<file path="config.mk">
export PLATFORM = ihp-sg13g2
export DESIGN_NAME = snn_sched
export DESIGN_NICKNAME = d
export VERILOG_FILES = /design/src/rtl/snn_sched.sv
export SDC_FILE = /design/constraint.sdc
export NUM_CORES = 1
export LEC_CHECK = 0
export ABC_AREA = 1
export BUFFER_PORTS_ARGS = -buffer_cell sg13g2_buf_4
export CAP_MARGIN = 20
export CORE_ASPECT_RATIO = 1.4
export CORE_MARGIN = 22
export CORE_UTILIZATION = 32
export CTS_BUF_LIST = sg13g2_buf_4 sg13g2_buf_8
export DETAILED_ROUTE_END_ITERATION = 16
export PLACE_DENSITY = 0.48
export SLEW_MARGIN = 20
export SYNTH_ARGS = -nofsm -noshare
export SYNTH_HDL_FRONTEND = slang
export SYNTH_SLANG_ARGS = --single-unit
</file>
<file path="constraint.sdc">
create_clock -name clk -period 2.2 [get_ports clk]
set_input_delay 0.44 -clock clk [delete_from_list [all_inputs] [get_ports clk]]
set_output_delay 0.44 -clock clk [all_outputs]
set_load 0.1 [all_outputs]
</file>
<file path="src/rtl/snn_sched.sv">
// snn_sched: frame scheduler that unpacks received bytes into the input-unit RAM,
// starts the core, and transmits the classified digit as ASCII.
module snn_sched #(
  parameter int         NUM_BYTES  = 98,
  parameter logic [7:0] ASCII_BASE = 8'h30
) (
  input  logic       clk,
  input  logic       rst_n,
  input  logic       rx_rdy,
  input  logic [7:0] rx_data,
  output logic       ram_we,
  output logic [9:0] ram_addr,
  output logic       ram_d,
  input  logic [9:0] core_addr,
  output logic       core_start,
  input  logic       core_done,
  input  logic [3:0] core_digit,
  output logic       tx_start,
  output logic [7:0] tx_data,
  input  logic       tx_done,
  output logic [3:0] digit,
  output logic       busy,
  output logic       overrun
);
  typedef enum logic [2:0] {IDLE, LOAD, UNPACK, START, RUN, TX, TX_WAIT} state_t;
  state_t     state_q, state_d;
  logic [7:0] hold_q, hold_d, pend_q, pend_d, tx_data_q, tx_data_d;
  logic       pend_v_q, pend_v_d, overrun_q, overrun_d;
  logic [6:0] byte_q, byte_d;
  logic [2:0] bit_q, bit_d;
  logic [3:0] digit_q, digit_d;
  logic       core_side;
  assign core_side  = state_q inside {START, RUN, TX, TX_WAIT};
  assign ram_we     = state_q == UNPACK;
  assign ram_addr   = core_side ? core_addr : {byte_q, bit_q};
  assign ram_d      = ram_we & hold_q[bit_q];
  assign core_start = state_q == START;
  assign tx_start   = state_q == TX;
  assign busy       = state_q != IDLE;
  assign tx_data    = tx_data_q;
  assign digit      = digit_q;
  assign overrun    = overrun_q;
  always_comb begin
    state_d   = state_q;
    hold_d    = hold_q;
    pend_d    = pend_q;
    pend_v_d  = pend_v_q;
    overrun_d = overrun_q;
    byte_d    = byte_q;
    bit_d     = bit_q;
    digit_d   = digit_q;
    tx_data_d = tx_data_q;
    case (state_q)
      IDLE: if (rx_rdy) begin
        hold_d    = rx_data;
        byte_d    = '0;
        bit_d     = '0;
        pend_v_d  = 1'b0;
        overrun_d = 1'b0;
        state_d   = UNPACK;
      end
      LOAD: if (rx_rdy) begin
        hold_d  = rx_data;
        state_d = UNPACK;
      end
      UNPACK: begin
        bit_d = bit_q + 3'd1;
        if (bit_q != 3'd7) begin
          if (rx_rdy && !pend_v_q) begin
            pend_d   = rx_data;
            pend_v_d = 1'b1;
          end
          overrun_d = overrun_q | (rx_rdy & pend_v_q);
        end else if (byte_q == 7'(NUM_BYTES - 1)) begin
          pend_v_d = 1'b0;
          state_d  = START;
        end else begin
          // a byte arriving on the last bit is consumed straight away, freeing the pending slot
          byte_d   = byte_q + 7'd1;
          hold_d   = pend_v_q ? pend_q : rx_data;
          pend_d   = rx_data;
          pend_v_d = pend_v_q & rx_rdy;
          state_d  = (pend_v_q || rx_rdy) ? UNPACK : LOAD;
        end
      end
      START: state_d = RUN;
      RUN: if (core_done) begin
        digit_d   = core_digit;
        tx_data_d = ASCII_BASE + {4'h0, core_digit};
        state_d   = TX;
      end
      TX: state_d = TX_WAIT;
      TX_WAIT: if (tx_done) state_d = IDLE;
      default: state_d = IDLE;
    endcase
  end
  always_ff @(posedge clk or negedge rst_n) begin
    if (!rst_n) begin
      state_q   <= IDLE;
      hold_q    <= '0;
      pend_q    <= '0;
      pend_v_q  <= 1'b0;
      overrun_q <= 1'b0;
      byte_q    <= '0;
      bit_q     <= '0;
      digit_q   <= '0;
      tx_data_q <= '0;
    end else begin
      state_q   <= state_d;
      hold_q    <= hold_d;
      pend_q    <= pend_d;
      pend_v_q  <= pend_v_d;
      overrun_q <= overrun_d;
      byte_q    <= byte_d;
      bit_q     <= bit_d;
      digit_q   <= digit_d;
      tx_data_q <= tx_data_d;
    end
  end
endmodule

</file>
==> summary.md, run 1 <==
| Metric | Value |
|---|---|
| Chip Width | `138 microns` |
| Slew headroom | `0.893` |
| Worst-skew pair later-pin latency | `0.23 ns` |
| Vias in the first global route | `2185` |
| Critical path launch point | `state_q[0]` |
| Vias/cell | `5.52` |
| Post-cts sizing count | `0` |
| Synth unique cells | `23` |
| Fin util | `0.400` |
| CTS root buf | `buf_4` |
| Placed wire-length estimate | `6900 microns` |
| Crit Path Max Fanout | `8` |
| CTS buffer count | `9` |
| Fin cells | `365` |
| # diodes | `0` |
| CTS tree | `done` |
| Placed Cells | `352` |
| Reg2reg start | `state_q[1]` |
| Crit share post-route | `0.851` |
| Area growth from synthesis to layout | `22.1%` |
| Nets | `390` |
| Num tapcells | `0` |
| Synth Instances | `298` |
| Static Leakage | `0.472 uW` |
| # IOs | `55` |
| Slowest-stage cell, CP | `dfrbpq_1` |
| Clk slew on worst S/H paths | `0.05 ns` |
| Max Slew Vio Count | `0` |
| Fin Setup TNS | `0 ns` |
| Fmax | `0.534 GHz` |
| Number of antenna violations at the first check in global routing | `0` |
| Area share of the largest cell type after synthesis | `0.448` |
| Seq/Total Area, Yosys | `0.448` |
| Initial DRC count | `89` |
| Simple-gate share of the synthesized area | `0.343` |
| Min Clock Period, post-route | `1.87 ns` |
| Share of layout cells above drive strength 1 | `0.205` |
| Final Skew | `0.00634 ns` |
| GRT Total Usage | `0.0518` |
| Hold crit path type | `flip-flop to flip-flop` |
| Synth top area cells | `dfrbpq_1, nand2_1, o21ai_1, nand3_1, inv_1` |
| Die Span Y | `175 microns` |
| Peak VDD IR | `10.6 mV` |
| Clk buf depth | `2` |
| Mux cell area share after synthesis | `0.0184` |
| Multi-input gate area | `0.00185 sq mm` |
| Endpoints failing hold | `0` |
| Area leader, netlist | `dfrbpq_1` |
| Clock sink count | `36` |
| Crit Path Class | `flip-flop to output port` |
| XOR/XNOR Fraction of Synth Area | `0.00368` |
| Vias | `2013` |
| Yosys Warn Count | `1` |
| Hold_sp | `hold_q[4]` |
| Status | `complete, no violations` |
| Most used cell, CP | `nand2_1` |
| Die Area | `0.0242 sq mm` |
| Worst-margin pin slew | `0.268 ns` |
| Largest family of logic cells by synthesized area | `simple AND/OR/NAND/NOR gates` |
| Complex-gate fraction of the synthesized area | `0.104` |
| Post CTS Setup Buffer Count | `0` |
| I/O Buffers | `52` |
| Total power draw | `3590 uW` |
| Commonest non-fill, non-tap cells in the layout | `nand2_1, buf_4, dfrbpq_1, inv_1, o21ai_1` |
| Grt total ovfl | `0` |
| Global-route wire length before repair | `13800 microns` |
| Required time of the critical path | `1.76 ns` |
| Htree depth | `3` |
| Max stage delay on crit path | `0.24 ns` |
| Placer congestion estimate | `0.523` |
| Crit path arrival time | `1.43 ns` |
| FF+latch area | `0.00176 sq mm` |
| Unrepaired setup endpoints after global routing | `no` |
| Worst Setup Start Kind | `flip-flop` |
| Total core area | `0.0120 sq mm` |
| Setup crit end kind | `output port` |
| Worst hold slack | `0.286 ns` |
| # setup viols final | `0` |
| Num rows | `34` |
| Avg Synthesized Cell Area | `13.2 sq um` |
| DR pass1 iterations | `4` |
| Detailed-route DRC error count | `0` |
| Pwr dens | `747 mW/mm^2` |
| Largest net degree at the start of global routing | `9` |
| Worst path cell trace | `nand2_1, nor2_2, a21oi_1, nand2_1, buf_1, o21ai_1, buf_4` |
| Synth Cell Area | `0.00394 sq mm` |
| Layout filler cell count | `799` |
| Commonest non-fill, non-tap cell in the layout | `nand2_1` |
| Initial Util | `0.328` |
| Hold-fix buffers, CTS | `0` |
| Routed Antenna Nets | `0` |
| Max-fanout violation count | `0` |
| Post-Route WL | `8560 microns` |
| #FFs+latches synth | `36` |
| DR WL/cell | `23.4 microns` |
| Max-Cap Viols | `0` |
## cell families (layout without fill, tap and decap cells)
group / Yosys count / in the layout
other cells: 1 / 2
buf+inv: 43 / 109
mux: 4 / 4
compound gates: 45 / 45
simple gates: 168 / 168
xor+xnor: 1 / 1
flops: 36 / 36
## per-layer routing
layer / GRT usage / wire length [microns]
Metal2: 0.142 / 5010
Metal3: 0.0745 / 3450
Metal4: 0 / 95
Metal5: 0 / 0
## final cells by class
type	instances	area share
inverters	29	0.0339
repair buffers	67	0.180
clock buffers	9	0.0272
multi-input cells	218	0.385
flip-flops and latches	36	0.367
clock inverters	4	0.00453
tie cells	2	0.00302
## critical path, delay by kind of cell (launching register included)
family | cells | cell delay [ns]
compound gates | 2 | 0.23
buf+inv | 2 | 0.38
flops | 1 | 0.24
simple gates | 3 | 0.35
## stage by stage
stage          area (sq um)  worst slack, ns
3_3_place_gp           4660            0.621
5_1_grt                4810            0.120
2_1_floorplan          3950            0.155
3_5_place_dp           4660            0.574
6_report               4810            0.329
4_1_cts                4810            0.298
## path summary, 6_finish.rpt
path	depth (start not counted)	slack (ns)	endpoint
worst max register to register	9	0.88	hold_q[0]
worst max-delay path	7	0.33	ram_addr[1]
min in group asynchronous	1	0.42	byte_q[5]
max in group asynchronous	3	1.27	hold_q[2]
worst min-delay path	2	0.29	hold_q[4]
worst min register to register	2	0.29	hold_q[4]
## Yosys cell counts (all sizes together)
cell    instances
nor3            7
inv            29
nand2          96
xnor2           1
o21ai          32
nand3          30
a21oi          13
nor2b           2
dfrbpq         36
nand3b          1
mux2            4
nor2           26
nand2b          6
buf            14
tielo           1
## power breakdown
| group | switching [uW] | internal (uW) |
|---|---|---|
| Combinational | 1360 | 523 |
| Sequential | 133 | 1250 |
| Clock | 169 | 155 |
| Total | 1660 | 1930 |
## sequential cells by signal (all words and copies together), names as in the netlist
name      count
hold_q        8
pend_q        8
byte_q        7
bit_q         3
digit         3
state_q       3
tx_data       2
overrun       1
pend_v_q      1
No activity file was read; power rests on OpenSTA's default activity.
==> run 2: changes to the inputs <==
--- a/config.mk
+++ b/config.mk
@@ -14,6 +14,7 @@
 export CTS_BUF_LIST = sg13g2_buf_4 sg13g2_buf_8
 export DETAILED_ROUTE_END_ITERATION = 16
 export PLACE_DENSITY = 0.48
+export SKIP_LAST_GASP = 1
 export SLEW_MARGIN = 20
 export SYNTH_ARGS = -nofsm -noshare
 export SYNTH_HDL_FRONTEND = slang
==> constraint.sdc (replaced) <==
create_clock -name clk -period 2 [get_ports clk]
set_input_delay 0.4 -clock clk [delete_from_list [all_inputs] [get_ports clk]]
set_output_delay 0.4 -clock clk [all_outputs]
set_load 0.1 [all_outputs]
==> run 2 against run 1 <==
  * Sequential cell count unchanged
  * Clock power increased by 6.5%
  * Combinational power increased by 11%
  * Worst setup slack got worse by 0.14 ns
  * Wire length decreased by 0.61%
  * Global-route usage decreased by 0.087 points
  * First-iteration DRC count decreased by 13%
  * Utilization increased by 0.090 points
  * Clock skew increased by 0.0023 ns
  * Die area unchanged
  * Largest cell class unchanged
  * Largest power group unchanged
  * Highest routed layer unchanged
==> summary.md, run 2 (synthesis results as in run 1) <==
| Metric | Value |
|---|---|
| Placed Cells | `353 (was 352)` |
| DR WL/cell | `23.2 microns (was 23.4 microns)` |
| Fin util | `0.401 (was 0.400)` |
| Nets | `391 (was 390)` |
| Commonest non-fill, non-tap cell in the layout | `nand2_1 (unchanged)` |
| # setup viols final | `0 (unchanged)` |
| # IOs | `55 (unchanged)` |
| Buffers plus inverters on the worst setup path | `3 (was 2)` |
| Commonest non-fill, non-tap cells in the layout | `nand2_1, buf_4, dfrbpq_1, inv_1, o21ai_1 (unchanged)` |
| Initial DRC count | `77 (was 89)` |
| CTS root buf | `buf_4 (unchanged)` |
| Clock sink count | `36 (unchanged)` |
| Num tapcells | `0 (unchanged)` |
| Internal power | `2130 uW (was 1930 uW)` |
| Crit Path Class | `flip-flop to output port (unchanged)` |
| Psw | `1820 uW (was 1660 uW)` |
| Max Slew Vio Count | `0 (unchanged)` |
| WL Metal4 | `85 microns (was 95 microns)` |
| Clk buf depth | `2 (unchanged)` |
| Number of antenna violations at the first check in global routing | `0 (unchanged)` |
| Routed Antenna Nets | `0 (unchanged)` |
| Detailed-route DRC error count | `0 (unchanged)` |
| Total core area | `0.0120 sq mm (unchanged)` |
| Worst path cell trace | `buf_1, nand3_1, nand2_2, buf_1, nand2_1, o21ai_1, buf_4 (was nand2_1, nor2_2, a21oi_1, nand2_1, buf_1, o21ai_1, buf_4)` |
| Unrepaired setup endpoints after global routing | `no (unchanged)` |
| Fmax | `0.551 GHz` |
| Max-fanout violation count | `0 (unchanged)` |
| Setup ws final | `0.186 ns (was 0.329 ns)` |
| # diodes | `0 (unchanged)` |
| Area growth from synthesis to layout | `22.3% (was 22.1%)` |
| Slowest-stage cell, CP | `dfrbpq_1 (unchanged)` |
| Static Leakage | `0.467 uW (was 0.472 uW)` |
| Required time of the critical path | `1.60 ns (was 1.76 ns)` |
| Initial Util | `0.328 (unchanged)` |
| Share of layout cells above drive strength 1 | `0.208 (was 0.205)` |
| Htree depth | `3 (unchanged)` |
| Worst-margin pin slew | `0.243 ns (was 0.268 ns)` |
| Slew headroom | `0.903 (was 0.893)` |
| I/O Buffers | `52 (unchanged)` |
| Endpoints failing hold | `0 (unchanged)` |
| Placed wire-length estimate | `6980 microns (was 6900 microns)` |
| Placer congestion estimate | `0.518 (was 0.523)` |
| DR pass1 iterations | `4 (unchanged)` |
| Vias/cell | `5.58 (was 5.52)` |
| Vias | `2041 (was 2013)` |
| Grt total ovfl | `0 (unchanged)` |
| Combinational fraction of design power | `0.527 (was 0.523)` |
| CTS buffer count | `9 (unchanged)` |
| Status | `complete, no violations (unchanged)` |
| Final Skew | `0.00863 ns (was 0.00634 ns)` |
| Crit Path Max Fanout | `8 (unchanged)` |
| DRT Metal2 WL | `4960 microns (was 5010 microns)` |
| Fin Setup TNS | `0 ns (unchanged)` |
| GRT Total Usage | `0.0510 (was 0.0518)` |
| Chip Width | `138 microns (unchanged)` |
| CTS tree | `done (unchanged)` |
| Min Clock Period, post-route | `1.81 ns` |
| Max-Cap Viols | `0 (unchanged)` |
| Clk slew on worst S/H paths | `0.04 ns (was 0.05 ns)` |
| Sequential power share | `0.385 (was 0.386)` |
| Vias in the first global route | `2084 (was 2185)` |
| Worst-skew pair later-pin latency | `0.23 ns (about the same)` |
| Post-Route WL | `8510 microns (was 8560 microns)` |
| Sw frac | `0.460 (was 0.462)` |
| Pwr dens | `820 mW/mm^2 (was 747 mW/mm^2)` |
| Crit share post-route | `0.907` |
| Largest net degree at the start of global routing | `9 (unchanged)` |
| Metal3 WL post-DR | `3460 microns (was 3450 microns)` |
| Dpl ws | `0.366 ns (was 0.574 ns)` |
| Peak VDD IR | `13.1 mV (was 10.6 mV)` |
| Die Span Y | `175 microns (unchanged)` |
| Largest regs | `hold_q (8), pend_q (8), byte_q (7) (unchanged)` |
| Num rows | `34 (unchanged)` |
| Crit path arrival time | `1.41 ns (was 1.43 ns)` |
| Global-route wire length before repair | `13400 microns (was 13800 microns)` |
| Clock power share | `0.088 (was 0.091)` |
| Top delay family on crit path | `buffers and inverters (unchanged)` |
| Highest metal used | `Metal4 (unchanged)` |
| Fin cells | `366 (was 365)` |
| Setup crit end kind | `output port (unchanged)` |
| Hold crit path type | `flip-flop to flip-flop (unchanged)` |
| Die Area | `0.0242 sq mm (unchanged)` |
| Reg2reg setup slack | `0.65 ns (was 0.88 ns)` |
| Max stage delay on crit path | `0.22 ns (was 0.24 ns)` |
| Worst Setup Start Kind | `flip-flop (unchanged)` |
| Total power draw | `3950 uW (was 3590 uW)` |
| Most used cell, CP | `buf_1 (was nand2_1)` |
[run 2: changes by cell type in the layout (fill, tap and decap cells not counted)]
cell,previous run,this run
nand2_1,91,90
nand2_2,5,6
buf_1,15,16
[run 2: final timing paths]
path | start | to | depth (start not counted)
worst min register to register | hold_q[0] | hold_q[0] | 2
worst max register to register | state_q[2] | pend_q[4] | 8
worst max-delay path | state_q[1] | ram_addr[0] | 7
min in group asynchronous | rst_n | hold_q[0] | 1
worst min-delay path | hold_q[0] | hold_q[0] | 2
max in group asynchronous | rst_n | byte_q[3] | 3
[run 2: final cells by class]
class                           count  area (sq um)
Fill cell                         812          7210
Multi-Input combinational cell    218          1860
Sequential cell                    36          1760
Timing Repair Buffer               68           871
Inverter                           29           163
Clock buffer                        9           131
Clock inverter                      4          21.8
Tie cell                            2          14.5
[run 2: what timing repair did]
item                                    CTS  global route
gates resized for setup                   0             1
hold buffers                              0             0
setup buffers                             0             0
endpoints found under the setup margin    0             6
[run 2: per-stage QoR]
stage                     cell area (sq um)  hold WS, ns
after CTS                              4820        0.293
after detailed placement               4660        0.281
after global routing                   4820        0.307
final                                  4820        0.290
after floorplan                        3950        0.264
after global placement                 4660        0.278
[run 2: power groups by stage]
stage,combinational (uW),sequential (uW),clock (uW)
3_5_place_dp,2100,1540,0
3_3_place_gp,2100,1530,0
6_report,2080,1520,346
2_1_floorplan,1430,1670,0
5_1_grt,2260,1550,394
4_1_cts,2110,1530,363
[run 2: worst register-to-register path, delay by kind of cell, from the launching register on]
| kind | cells | stage delay, ns |
|---|---|---|
| DFF | 1 | 0.25 |
| and+or+nand+nor | 7 | 0.83 |
| buffers and inverters | 1 | 0.15 |
[run 2: layer usage]
metal,vias up,GRT usage
Metal1,1111,-
Metal2,913,0.142
Metal3,17,0.0716
Metal4,0,0
Metal5,-,0
